==> config.mk <==
export PLATFORM = asap7
export DESIGN_NAME = if_id_queue_flat
export DESIGN_NICKNAME = d
export VERILOG_FILES = /design/src/rtl/if_id_queue_if.sv /design/src/rtl/if_id_queue.sv /design/src/flat_wrapper.sv
export SDC_FILE = /design/constraint.sdc
export NUM_CORES = 1
export LEC_CHECK = 0
export BUFFER_PORTS_ARGS = -buffer_cell BUFx4_ASAP7_75t_R
export CAP_MARGIN = 0
export CORE_UTILIZATION = 40
export CORNER = TC
export CTS_BUF_LIST = BUFx2_ASAP7_75t_R
export CTS_CLUSTER_SIZE = 25
export DETAILED_ROUTE_END_ITERATION = 8
export PLACE_DENSITY = 0.62
export SLEW_MARGIN = 20
export SYNTH_ARGS = -nofsm -noshare
export SYNTH_HDL_FRONTEND = slang
export SYNTH_SLANG_ARGS = --single-unit
==> constraint.sdc <==
# times in ps, capacitances in fF
create_clock -name clk -period 295 [get_ports clk]
set_clock_uncertainty 15 [all_clocks]
set_input_delay 59 -clock clk [delete_from_list [all_inputs] [get_ports clk]]
set_output_delay 59 -clock clk [all_outputs]
set_load 2 [all_outputs]
==> src/rtl/if_id_queue_if.sv <==
// IF/ID queue bus: fetch-side handshake, pipeline controls and the ID-facing register outputs.
interface if_id_queue_if #(
    parameter int unsigned XLEN  = 32,
    parameter int unsigned ILEN  = 32,
    parameter int unsigned DEPTH = 2
);
    localparam int unsigned CNT_W = $clog2(DEPTH + 1);

    logic             EN;
    logic             Data_stall;
    logic             flush;
    logic             if_valid;
    logic [XLEN-1:0]  PCOUT;
    logic [ILEN-1:0]  IR;
    logic             if_ready;
    logic [ILEN-1:0]  IR_ID;
    logic [XLEN-1:0]  PCurrent_ID;
    logic             valid_ID;
    logic [CNT_W-1:0] count;

    modport master (
        output EN, Data_stall, flush, if_valid, PCOUT, IR,
        input  if_ready, IR_ID, PCurrent_ID, valid_ID, count
    );

    modport slave (
        input  EN, Data_stall, flush, if_valid, PCOUT, IR,
        output if_ready, IR_ID, PCurrent_ID, valid_ID, count
    );
endinterface

==> src/rtl/if_id_queue.sv <==
// IF/ID pipeline stage: DEPTH-entry instruction queue feeding a registered ID output,
// with an empty-queue bypass so IF->ID latency stays one cycle when nothing is queued.
module if_id_queue #(
    parameter int unsigned     XLEN   = 32,
    parameter int unsigned     ILEN   = 32,
    parameter int unsigned     DEPTH  = 2,
    parameter logic [ILEN-1:0] NOP    = ILEN'(32'h0000_0013),
    parameter logic [XLEN-1:0] RST_PC = '0
) (
    input logic          clk,
    input logic          rst,
    if_id_queue_if.slave bus
);
    localparam int unsigned PTR_W = $clog2(DEPTH);
    localparam int unsigned CNT_W = $clog2(DEPTH + 1);

    typedef logic [PTR_W-1:0] ptr_t;
    typedef logic [CNT_W-1:0] cnt_t;

    logic [ILEN-1:0] ir_mem [DEPTH];
    logic [XLEN-1:0] pc_mem [DEPTH];

    ptr_t            wr_ptr;
    ptr_t            rd_ptr;
    cnt_t            cnt;
    logic [ILEN-1:0] ir_id;
    logic [XLEN-1:0] pc_id;
    logic            valid_id;

    logic full;
    logic empty;
    logic ready;
    logic acc;
    logic adv;
    logic rd_en;
    logic byp;
    logic wr_en;

    always_comb begin
        full  = (cnt == cnt_t'(DEPTH));
        empty = (cnt == '0);
        ready = bus.EN & ~bus.flush & ~full;
        acc   = bus.if_valid & ready;
        adv   = bus.EN & ~bus.Data_stall & ~bus.flush;
        rd_en = adv & ~empty;
        // An empty queue hands the fetched word straight to the output register.
        byp   = adv & empty & acc;
        wr_en = acc & ~byp;
    end

    // Storage carries no reset; occupancy is tracked solely by cnt and the pointers.
    always_ff @(posedge clk) begin
        if (rst && wr_en) begin
            ir_mem[wr_ptr] <= bus.IR;
            pc_mem[wr_ptr] <= bus.PCOUT;
        end
    end

    always_ff @(posedge clk or negedge rst) begin
        if (!rst) begin
            wr_ptr <= '0;
            rd_ptr <= '0;
            cnt    <= '0;
        end else if (bus.EN) begin
            if (bus.flush) begin
                wr_ptr <= '0;
                rd_ptr <= '0;
                cnt    <= '0;
            end else begin
                if (wr_en) begin
                    wr_ptr <= wr_ptr + ptr_t'(1);
                end
                if (rd_en) begin
                    rd_ptr <= rd_ptr + ptr_t'(1);
                end
                case ({wr_en, rd_en})
                    2'b10:   cnt <= cnt + cnt_t'(1);
                    2'b01:   cnt <= cnt - cnt_t'(1);
                    default: cnt <= cnt;
                endcase
            end
        end
    end

    // Stall has priority over flush for the output register; the queue is cleared regardless.
    always_ff @(posedge clk or negedge rst) begin
        if (!rst) begin
            ir_id    <= NOP;
            pc_id    <= RST_PC;
            valid_id <= 1'b0;
        end else if (bus.EN && !bus.Data_stall) begin
            if (bus.flush) begin
                ir_id    <= NOP;
                valid_id <= 1'b0;
            end else if (rd_en) begin
                ir_id    <= ir_mem[rd_ptr];
                pc_id    <= pc_mem[rd_ptr];
                valid_id <= 1'b1;
            end else if (byp) begin
                ir_id    <= bus.IR;
                pc_id    <= bus.PCOUT;
                valid_id <= 1'b1;
            end else begin
                ir_id    <= NOP;
                valid_id <= 1'b0;
            end
        end
    end

    always_comb begin
        bus.if_ready    = ready;
        bus.IR_ID       = ir_id;
        bus.PCurrent_ID = pc_id;
        bus.valid_ID    = valid_id;
        bus.count       = cnt;
    end

    always_ff @(posedge clk) begin
        if (rst) begin
            assert (cnt <= cnt_t'(DEPTH));
            assert (!(wr_en && full));
            assert (!(rd_en && empty));
        end
    end
endmodule

==> src/flat_wrapper.sv <==
// flat-port wrapper written by rule: the top's interface ports become plain ports
module if_id_queue_flat 
#(
    parameter int unsigned     XLEN   = 32,
    parameter int unsigned     ILEN   = 32,
    parameter int unsigned     DEPTH  = 2,
    parameter logic [ILEN-1:0] NOP    = ILEN'(32'h0000_0013),
    parameter logic [XLEN-1:0] RST_PC = '0
)
  (clk, rst, bus_EN, bus_Data_stall, bus_flush, bus_if_valid, bus_PCOUT, bus_IR, bus_if_ready, bus_IR_ID, bus_PCurrent_ID, bus_valid_ID, bus_count);
  if_id_queue_if #(.XLEN(XLEN), .ILEN(ILEN), .DEPTH(DEPTH)) bus_i ();
  input logic clk;
  input logic rst;
  input wire logic [$bits(bus_i.EN)-1:0] bus_EN;
  input wire logic [$bits(bus_i.Data_stall)-1:0] bus_Data_stall;
  input wire logic [$bits(bus_i.flush)-1:0] bus_flush;
  input wire logic [$bits(bus_i.if_valid)-1:0] bus_if_valid;
  input wire logic [$bits(bus_i.PCOUT)-1:0] bus_PCOUT;
  input wire logic [$bits(bus_i.IR)-1:0] bus_IR;
  output wire logic [$bits(bus_i.if_ready)-1:0] bus_if_ready;
  output wire logic [$bits(bus_i.IR_ID)-1:0] bus_IR_ID;
  output wire logic [$bits(bus_i.PCurrent_ID)-1:0] bus_PCurrent_ID;
  output wire logic [$bits(bus_i.valid_ID)-1:0] bus_valid_ID;
  output wire logic [$bits(bus_i.count)-1:0] bus_count;
  assign bus_i.EN = bus_EN;
  assign bus_i.Data_stall = bus_Data_stall;
  assign bus_i.flush = bus_flush;
  assign bus_i.if_valid = bus_if_valid;
  assign bus_i.PCOUT = bus_PCOUT;
  assign bus_i.IR = bus_IR;
  assign bus_if_ready = bus_i.if_ready;
  assign bus_IR_ID = bus_i.IR_ID;
  assign bus_PCurrent_ID = bus_i.PCurrent_ID;
  assign bus_valid_ID = bus_i.valid_ID;
  assign bus_count = bus_i.count;
  if_id_queue #(.XLEN(XLEN), .ILEN(ILEN), .DEPTH(DEPTH), .NOP(NOP), .RST_PC(RST_PC)) u_core (.clk(clk), .rst(rst), .bus(bus_i));
endmodule
==> results of run 1 <==
what timing repair did:
item / CTS / global route
gates cloned: 0 / 0
setup buffers: 9 / 31
hold buffers: 140 / 33
setup endpoints to repair: 18 / 108
gates resized for setup: 10 / 23
endpoints found under the hold margin: 191 / 34
pin swaps: 1 / 6
layer usage:
layer	vias up	GRT usage [%]
M7	-	0
M6	0	0
M5	2	2.332
M4	109	2.201
M3	707	19.76
M2	6304	22.96
M1	4350	-
logic make-up (layout without fill, tap and decap cells):
group	after synthesis	after routing	synth area share [%]
compound gates	302	302	23.43
buf+inv	290	624	12.26
simple gates	281	281	19.18
flops	197	197	44.98
other cells	1	69	0.03099
xor+xnor	1	1	0.1136
cells in the mapped netlist (2+ instances only):
library cell  number
INVx1            189
AND4x1           133
DFFHQNx1         128
AO21x1           101
AO21x2            81
DFFASRHQNx1       69
NAND2x1           67
BUFx2             63
AND2x2            43
OA21x2            33
AO32x1            30
AOI221x1          26
NOR2x1            21
AOI21x1           18
BUFx4f            14
BUFx3             10
BUFx6f            10
AND3x1             5
OA211x2            5
OR2x2              5
AOI22x1            4
OAI21x1            3
NAND3x2            2
OR4x1              2
layout by cell type, fill, tap and decap left out, types with 2 or more instances in the layout:
cell and instances:
AO21x2 82, NAND2x2 2, OR4x1 2, BUFx4f 15
BUFx10 3, BUFx6f 22, BUFx3 66, DFFASRHQNx1 69
INVx2 6, AND3x1 4, BUFx2 190, AOI221x1 26
NAND2x1 66, OA211x2 5, INVx4 5, NAND3x2 2
AOI22x1 4, NOR2x1 21, INVx1 186, AND2x2 43
DFFHQNx1 128, INVx3 2, AND4x1 133, TIEHIx1 69
AO21x1 100, CKINVDCx6p67 2, AOI21x1 18, BUFx4 120
OA21x2 33, OR2x2 5, AO32x1 30, OAI21x1 3
INVx6 5
sequential cells by signal, indices dropped and copies added, names as in the netlist:
register and cells:
u_core.ir_mem 64, u_core.bus.count 2, u_core.rd_ptr 1, u_core.bus.valid_ID 1, u_core.bus.IR_ID 32, u_core.pc_mem 64, u_core.wr_ptr 1, u_core.bus.PCurrent_ID 32
power groups by stage:
stage | clock network (mW) | registers (mW) | logic (mW)
2_1_floorplan | 0 | 1.34 | 0.759
3_3_place_gp | 0 | 1.37 | 0.984
3_5_place_dp | 0 | 1.37 | 0.989
4_1_cts | 0.406 | 1.33 | 1.04
5_1_grt | 0.428 | 1.34 | 1.20
6_report | 0.401 | 1.32 | 1.14
metrics by stage:
| step | util, % | hold slack, ps | total power [mW] |
|---|---|---|---|
| 2_1_floorplan | - | 17.33 | 2.102 |
| 3_3_place_gp | 45.55 | 36.39 | 2.349 |
| 3_5_place_dp | 45.55 | 36.80 | 2.355 |
| 4_1_cts | 49.68 | 0.4878 | 2.776 |
| 5_1_grt | 51.34 | 0.2791 | 2.962 |
| 6_report | 51.34 | 8.763 | 2.864 |
how the worst max path moves through the flow:
stage,to,cells after the start,slack (ps),start
2_1_floorplan,u_core.bus.IR_ID[2],7,32,u_core.bus.count[1]
3_3_place_gp,u_core.ir_mem[0][18],5,8,u_core.bus.count[0]
3_5_place_dp,u_core.ir_mem[0][15],5,4,u_core.bus.count[0]
4_1_cts,bus_if_ready,5,-46,u_core.bus.count[1]
5_1_grt,bus_if_ready,5,-52,u_core.bus.count[1]
6_report,bus_if_ready,5,-37,u_core.bus.count[1]
area by class of cell:
| type | count | share of cell area, % |
|---|---|---|
| flip-flops and latches | 197 | 35.42 |
| multi-input cells | 584 | 33.75 |
| repair buffers | 400 | 20.35 |
| inverters | 192 | 4.775 |
| well taps | 138 | 2.245 |
| tie cells | 69 | 1.684 |
| clock inverters | 15 | 1.082 |
| clock buffers | 17 | 0.6915 |
worst reg2reg max path: cells and delay by family, from the launching register on:
family	cells	stage delay, ps
simple gates	2	47
compound gates	2	61
flops	1	72
buf+inv	3	80
==> metrics.yaml, run 1 <==
cts:
  insertion_delay_ps: 97
  cts_sinks: 197
  cts_buffers: 17
  cts_tree: "built"
  clock_path_buffers: 2
  root_buffer: "BUFx2"
  h-tree-depth: 4
  path_clk_slew_ps: 53
die:
  pin_count: 138
  die_w_um: 20.78
  start_util_pct: 40.43
  fp.dieH_um: 20.78
  rows: 69
  core_um2: 349.1
  die-area_um2: 431.9
finish:
  layout-drive-gt1-share_pct: 41.72
  layout.cells.non_filler: 1612
  layout.nets: 1531
  multi_input_area_um2: 60.49
  syn2layout_area_growth_pct: 27.00
  design_area_um2: 179.2
  num_antenna_cells: 0
  fill_cells: 1814
  regArea_um2: 63.48
sta:
  min_period_over_period_pct: 112.7
  relSlewSlack_pct: 31.67
  finalHoldViolations: 0
  rsz0062_at_grt: "yes"
  layout_setup_ws_ps: -37.43
  fin_setup_tns_ps: -69.17
  max_freq_mhz: 3008
  slew_violations: 0
  setup_viol: 2
  finalCriticalPeriod_ps: 332.4
  worst_slew_pin_slew_ps: 218.7
grt:
  grt_max_degree: 69
  first_global_vias: 10340
  grt_overflow: 0
  gr-usage-all-layers_pct: 9.709
  grt_pass1_wl_um: 5400
power:
  p_sw_share_pct: 33.39
  peakVddDrop_mv: 3.835
  power_density_nw_per_um2: 15980
  p_int_mw: 1.907
  leakagePower_nw: 150.2
  switchingPower_mw: 0.9563
  seqPwrFrac_pct: 46.1
  p_clk_share_pct: 14.0
  power_frac_comb_pct: 39.8
worst_hold_path:
  min_delay_worst_endpoint: "u_core.bus.PCurrent_ID[2]"
  hold_class: "input pin to flip-flop"
  hold_path.startpoint: "bus_PCOUT[2]"
  hold_depth: 5
drt:
  vias_per_cell: 7.117
  wl_m4_um: 296
  dr.first_iter.drc_count: 248
  wl_m2_um: 1376
  drt-total-wl_um: 3497
  ant_nets: 0
  vias: 11470
  drc: 0
  wl_per_cell_um: 2.169
  firstDrtPassIters: 4
  wl_m3_um: 1724
critical_path:
  worstReg2RegEnd: "u_core.bus.IR_ID[24]"
  critical_path.top_delay_family: "flip-flops"
  cp.required_ps: 221
  path_max_fanout: 2
  arrival_ps: 258
  reg2reg_slack_ps: 5
  path_cells: "BUFx3, INVx3, NAND2x2, AND3x4, BUFx6f"
  startpoint_type: "flip-flop"
  timing.reg2reg.worst_path_depth: 7
  cp-end-kind: "primary output"
  path_buf_inv: 3
  slowest_delay_ps: 73
  crit_slowest_cell: "DFFASRHQNx1"
  r2r_start: "u_core.bus.count[0]"
  crit_type: "flip-flop to primary output"
yosys:
  synth_cell_type_count: 34
  syn_area_um2: 141.1
  ys_seq_area_share_pct: 44.98
  synth.top_cells.by_area: "DFFHQNx1, DFFASRHQNx1, AND4x1"
  dominantRegCellSynth: "DFFHQNx1"
  synth_top_area_share_pct: 26.45
  synth-seq-cells: 197
  synth.avg_cell_area_um2: 0.1316
  async_flop_share_pct: 35.03
  synth_top_area_cell: "DFFHQNx1"
  yosysWarnings: 1
  synthCells: 1072
placement:
  place_congestion: 0.5405
  place_area_um2: 159.0
  dpl_worst_slack_ps: 4.415
  dpl.cell_count: 1367
  place.port_buffers: 137
  dp_hpwl_um: 2135
run:
  drv_cap: 0
outcome:
  status: "finished, violations left"
  violations: "negative setup slack"
No activity file was read; power rests on OpenSTA's default activity.
==> inputs of run 2 (changes only) <==
--- a/config.mk
+++ b/config.mk
@@ -5,7 +5,8 @@
 export SDC_FILE = /design/constraint.sdc
 export NUM_CORES = 1
 export LEC_CHECK = 0
-export BUFFER_PORTS_ARGS = -buffer_cell BUFx4_ASAP7_75t_R
+export ABC_AREA = 1
+export BUFFER_PORTS_ARGS = -buffer_cell BUFx2_ASAP7_75t_R
 export CAP_MARGIN = 0
 export CORE_UTILIZATION = 40
 export CORNER = TC
==> run 2 against run 1 <==
Net effect: the run still ends with negative setup slack unresolved; final cell count up 5.7%; global-route usage down 0.51 points; core utilization up 4.4 points; power up 31%; non-clock buffer count up 80; sequential cell count unchanged; critical endpoint is now u_core.bus.PCurrent_ID[31]; largest cell class is now multi-input combinational cells; sequential power up 21%.
==> metrics.yaml, run 2 <==
power:
  peakVddDrop_mv: 4.322
  p_int_mw: 2.435
  p_clk_share_pct: 9.8
  power_density_nw_per_um2: 18620
  power_frac_comb_pct: 47.4
  seqPwrFrac_pct: 42.9
  leakagePower_nw: 192.0
  p_sw_share_pct: 34.90
  switchingPower_mw: 1.305
  finalPower_mw: 3.740
critical_path:
  cp.required_ps: 355
  path_max_fanout: 7
  cp-end-kind: "flip-flop"
  arrival_ps: 391
  startpoint_type: "flip-flop"
  crit_type: "flip-flop to flip-flop"
sta:
  slew_violations: 0
  finalCriticalPeriod_ps: 330.7
  finalHoldViolations: 0
  worst_hold_slack_ps: 12.66
  max_freq_mhz: 3024
  fin_setup_tns_ps: -3349
  relSlewSlack_pct: 64.81
  min_period_over_period_pct: 112.1
  layout_setup_ws_ps: -35.68
  setup_viol: 181
  rsz0062_at_grt: "yes"
  worst_slew_pin_slew_ps: 112.6
yosys:
  synth_top_area_share_pct: 25.57
  synth.most_common_cell: "AO21x1"
  synthCells: 1061
  ys_top_cells_by_count: "AO21x1, NAND2x1, DFFHQNx1, INVx1, NOR2x1"
  async_flop_share_pct: 35.03
  ys_seq_area_share_pct: 43.49
  syn_area_um2: 146.0
  synth.avg_cell_area_um2: 0.1376
  yosysWarnings: 1
  synth-seq-cells: 197
  synth.top_cells.by_area: "DFFHQNx1, DFFASRHQNx1, AO21x1"
  synth_top_area_cell: "DFFHQNx1"
  dominantRegCellSynth: "DFFHQNx1"
  synth_cell_type_count: 31
worst_hold_path:
  hold_class: "input pin to flip-flop"
finish:
  final_cell_mix: "BUFx2, AO21x1, DFFHQNx1, NAND2x1, INVx1"
  num_antenna_cells: 0
  layout.nets: 1621
  layout-drive-gt1-share_pct: 48.72
  top_regs: "u_core.ir_mem: 64 flops, u_core.pc_mem: 64 flops"
  final_common_cell: "BUFx2"
  syn2layout_area_growth_pct: 37.62
  post-route-util_pct: 55.75
  design_area_um2: 200.9
placement:
  place.port_buffers: 137
  dp_hpwl_um: 1916
  place_congestion: 0.5342
  place_area_um2: 163.0
die:
  rows: 70
  start_util_pct: 40.51
  core_um2: 360.3
  die-area_um2: 445.3
  die_w_um: 21.10
  fp.dieH_um: 21.10
  pin_count: 138
cts:
  clock_path_buffers: 2
  root_buffer: "BUFx2"
  h-tree-depth: 4
  cts_sinks: 197
  cts_tree: "built"
  path_clk_slew_ps: 52
  cts_buffers: 17
  insertion_delay_ps: 94
grt:
  grt_pass1_wl_um: 5303
  grt_max_degree: 70
  gr-usage-all-layers_pct: 9.196
  grt_overflow: 0
  first_global_vias: 10480
outcome:
  status: "finished, violations left"
  violations: "negative setup slack"
drt:
  wl_per_cell_um: 1.985
  drc: 0
  vias_per_cell: 6.394
  ant_nets: 0
  dr.first_iter.drc_count: 149
  firstDrtPassIters: 4
  vias: 10900
  drt-total-wl_um: 3382
run:
  drv_cap: 0
run 2: cells by family after synthesis:
| family | Yosys count | share of synthesized area [%] |
|---|---|---|
| AND/OR/NAND/NOR | 407 | 29.39 |
| AO/OA/AOI/OAI | 272 | 18.48 |
| other | 1 | 0.02997 |
| buffers and inverters | 183 | 8.501 |
| XOR/XNOR | 1 | 0.1099 |
| flip-flops | 197 | 43.49 |
run 2: repair_timing:
| action | in CTS | in global routing |
|---|---|---|
| endpoints found under the setup margin | 157 | 213 |
| hold buffers | 188 | 14 |
| endpoints found under the hold margin | 264 | 29 |
| pin swaps | 17 | 19 |
| gates resized for setup | 153 | 93 |
| gates cloned | 31 | 5 |
| setup buffers | 31 | 25 |
run 2: path summary, 6_finish.rpt:
kind                            cells after the start           startpoint                         end  slack [ps]
worst max-delay path                               12  u_core.bus.count[1]  u_core.bus.PCurrent_ID[31]         -36
worst min-delay path                                5               bus_EN               u_core.rd_ptr          13
worst max register to register                     12  u_core.bus.count[1]  u_core.bus.PCurrent_ID[31]         -36
worst min register to register                      1  u_core.bus.IR_ID[4]         u_core.bus.IR_ID[4]          43
max in group asynchronous                           5                  rst         u_core.bus.IR_ID[1]         168
min in group asynchronous                           5                  rst  u_core.bus.PCurrent_ID[10]          20
run 2: worst max-delay path, cell delays in order, from the launching register on:
cell and delay, ps:
DFFASRHQNx1 79, INVx3 16, NAND2x2 11, BUFx6f 18
BUFx3 16, AND3x4 27, NAND2x2 15, NAND2x2 13
BUFx6f 23, BUFx12f 20, BUFx12f 19, NOR2x2 12
AO21x1 15
run 2: layer usage:
| layer | track usage, % | routed length, um |
|---|---|---|
| M3 | 19.86 | 1754 |
| M4 | 1.893 | 189 |
| M7 | 0 | 0 |
| M2 | 20.26 | 1336 |
| M6 | 0 | 0 |
| M5 | 2.562 | 102 |
run 2: final cells by class:
class / instances / area (um2)
multi-input combinational: 680 / 75.04
sequential: 197 / 63.48
tap: 140 / 4.082
timing repair buffer: 480 / 48.11
clock inverter: 14 / 1.079
clock buffer: 18 / 1.312
fill: 1855 / 159.4
tie: 69 / 3.018
inverter: 106 / 4.739
run 2: through the flow:
step,setup slack (ps),cells
global route,-55.71,1704
global placement,-12.25,1387
detailed placement,-15.25,1387
floorplan,-1.746,1129
finish,-35.68,1704
CTS,-41.03,1668
run 2: power by group through the flow:
stage	Sequential, mW	Combinational, mW	Clock [mW]
floorplan	1.60	1.22	0
global placement	1.62	1.46	0
detailed placement	1.62	1.47	0
CTS	1.60	1.66	0.373
global route	1.62	1.86	0.394
finish	1.60	1.77	0.365
==> inputs of run 3 (changes only) <==
==> constraint.sdc (replaced) <==
# times in ps, capacitances in fF
create_clock -name clk -period 370 [get_ports clk]
set_clock_uncertainty 15 [all_clocks]
set_input_delay 74 -clock clk [delete_from_list [all_inputs] [get_ports clk]]
set_output_delay 74 -clock clk [all_outputs]
set_load 2 [all_outputs]
==> run 3 against run 2 <==
Net effect: the flow now finishes without violations; final cell count decreased by 8.6%; largest cell class unchanged; sequential power decreased by 21%; design area decreased by 13%; critical endpoint is now u_core.ir_mem[1][7]; largest power group is now registers; count of clock-buffer cells in the layout decreased by 1; die area unchanged; global-route usage decreased by 1.2 points.
==> metrics.yaml, run 3 (synthesized netlist as in run 2, its figures left out) <==
outcome:
  status: "finished, final reports clean"
drt:
  wl_per_cell_um: 1.890
  drt-total-wl_um: 2944
  dr.first_iter.drc_count: 198
  vias: 10070
  ant_nets: 0
  vias_per_cell: 6.465
  firstDrtPassIters: 4
  drc: 0
finish:
  num_antenna_cells: 0
  final_common_cell: "BUFx2"
  syn2layout_area_growth_pct: 19.54
  regArea_um2: 63.48
  final_cell_mix: "BUFx2, AO21x1, NAND2x1, DFFHQNx1, INVx1"
  layout.nets: 1475
  layout-drive-gt1-share_pct: 37.38
  multi_input_area_um2: 70.03
  top_regs: "u_core.ir_mem: 64 flops, u_core.pc_mem: 64 flops"
  fill_cells: 1861
  post-route-util_pct: 48.43
worst_hold_path:
  hold_class: "input pin to flip-flop"
sta:
  setup_viol: 0
  slew_violations: 0
  worst_hold_slack_ps: 13.31
  max_freq_mhz: 2791
  finalHoldViolations: 0
  finalCriticalPeriod_ps: 358.3
  min_period_over_period_pct: 96.83
  worst_slew_pin_slew_ps: 181.9
  relSlewSlack_pct: 43.17
grt:
  first_global_vias: 9256
  gr-usage-all-layers_pct: 8.016
  grt_pass1_wl_um: 4692
  grt_overflow: 0
  grt_max_degree: 75
cts:
  h-tree-depth: 4
  root_buffer: "BUFx2"
  path_clk_slew_ps: 54
  cts_tree: "built"
  clock_path_buffers: 2
  insertion_delay_ps: 93
  cts_sinks: 197
  cts_buffers: 17
power:
  peakVddDrop_mv: 3.718
  finalPower_mw: 2.741
  power_density_nw_per_um2: 15710
  leakagePower_nw: 136.3
critical_path:
  path_max_fanout: 54
  arrival_ps: 421
  cp-end-kind: "flip-flop"
  crit_type: "flip-flop to flip-flop"
  reg2reg_slack_ps: 12
  cp.required_ps: 433
  startpoint_type: "flip-flop"
die:
  fp.dieH_um: 21.10
  pin_count: 138
  rows: 70
  die_w_um: 21.10
  start_util_pct: 40.51
  core_um2: 360.3
  die-area_um2: 445.3
placement:
  dp_hpwl_um: 1810
  place_congestion: 0.5279
  place.port_buffers: 137
run:
  drv_cap: 0
-- run 3: cell types whose count changed in the layout (fill, tap and decap cells not counted), moves of 32 or more --
cell / change
BUFx3: -43
NOR2x1: +32
NOR2x2: -32
NAND2x2: -53
NAND2x1: +53
BUFx6f: -32
BUFx12f: -37
-- run 3: final cells by class --
| type | instances | share of cell area [%] |
|---|---|---|
| multi-input combinational | 680 | 40.14 |
| sequential | 197 | 36.38 |
| timing repair buffer | 334 | 15.13 |
| inverter | 106 | 2.691 |
| tap | 140 | 2.340 |
| tie | 69 | 1.730 |
| clock inverter | 15 | 0.8774 |
| clock buffer | 17 | 0.7103 |
-- run 3: what timing repair did --
action	CTS	global route
setup endpoints to repair	0	51
hold endpoints to repair	223	27
hold buffers	143	26
resized for setup	0	4
setup buffers	0	3
-- run 3: final timing paths --
path	startpoint	cells past startpoint	endpoint
max	u_core.bus.count[1]	7	u_core.ir_mem[1][7]
min	bus_PCOUT[12]	4	u_core.bus.PCurrent_ID[12]
max reg2reg	u_core.bus.count[1]	7	u_core.ir_mem[1][7]
min reg2reg	u_core.bus.IR_ID[0]	1	u_core.bus.IR_ID[0]
max in group asynchronous	rst	3	u_core.bus.IR_ID[1]
min in group asynchronous	rst	3	u_core.wr_ptr
-- run 3: power by group --
part | internal, mW | switching, mW | total [mW] | leakage, nW
Combinational | 0.622 | 0.558 | 1.18 | 93.5
Sequential | 1.09 | 0.167 | 1.26 | 40.1
Clock | 0.0684 | 0.235 | 0.303 | 2.69
-- run 3: through the flow --
step / cell area, um2 / setup WS (ps) / std cells / TNS, ps
finish: 174.5 / 11.73 / 1558 / 0
global route: 174.5 / -0.7279 / 1558 / -0.7279
CTS: 171.8 / 10.70 / 1528 / 0
detailed placement: 158.6 / 20.68 / 1353 / 0
global placement: 158.6 / 22.49 / 1353 / 0
floorplan: 148.9 / 73.25 / 1129 / 0
-- run 3: routing by layer --
layer	GRT usage, %	wire [um]
M2	19.32	1269
M3	15.65	1414
M4	1.687	161
M5	2.598	97
M6	0	0
M7	0	0
-- run 3: worst max-delay path, cell delays in order (launching register included) --
cell         delay [ps]
DFFASRHQNx1          84
NAND2x1              35
NOR3x1               33
NOR2x1               24
NAND2x1              22
BUFx6f               34
NAND2x1              30
OA21x2               26
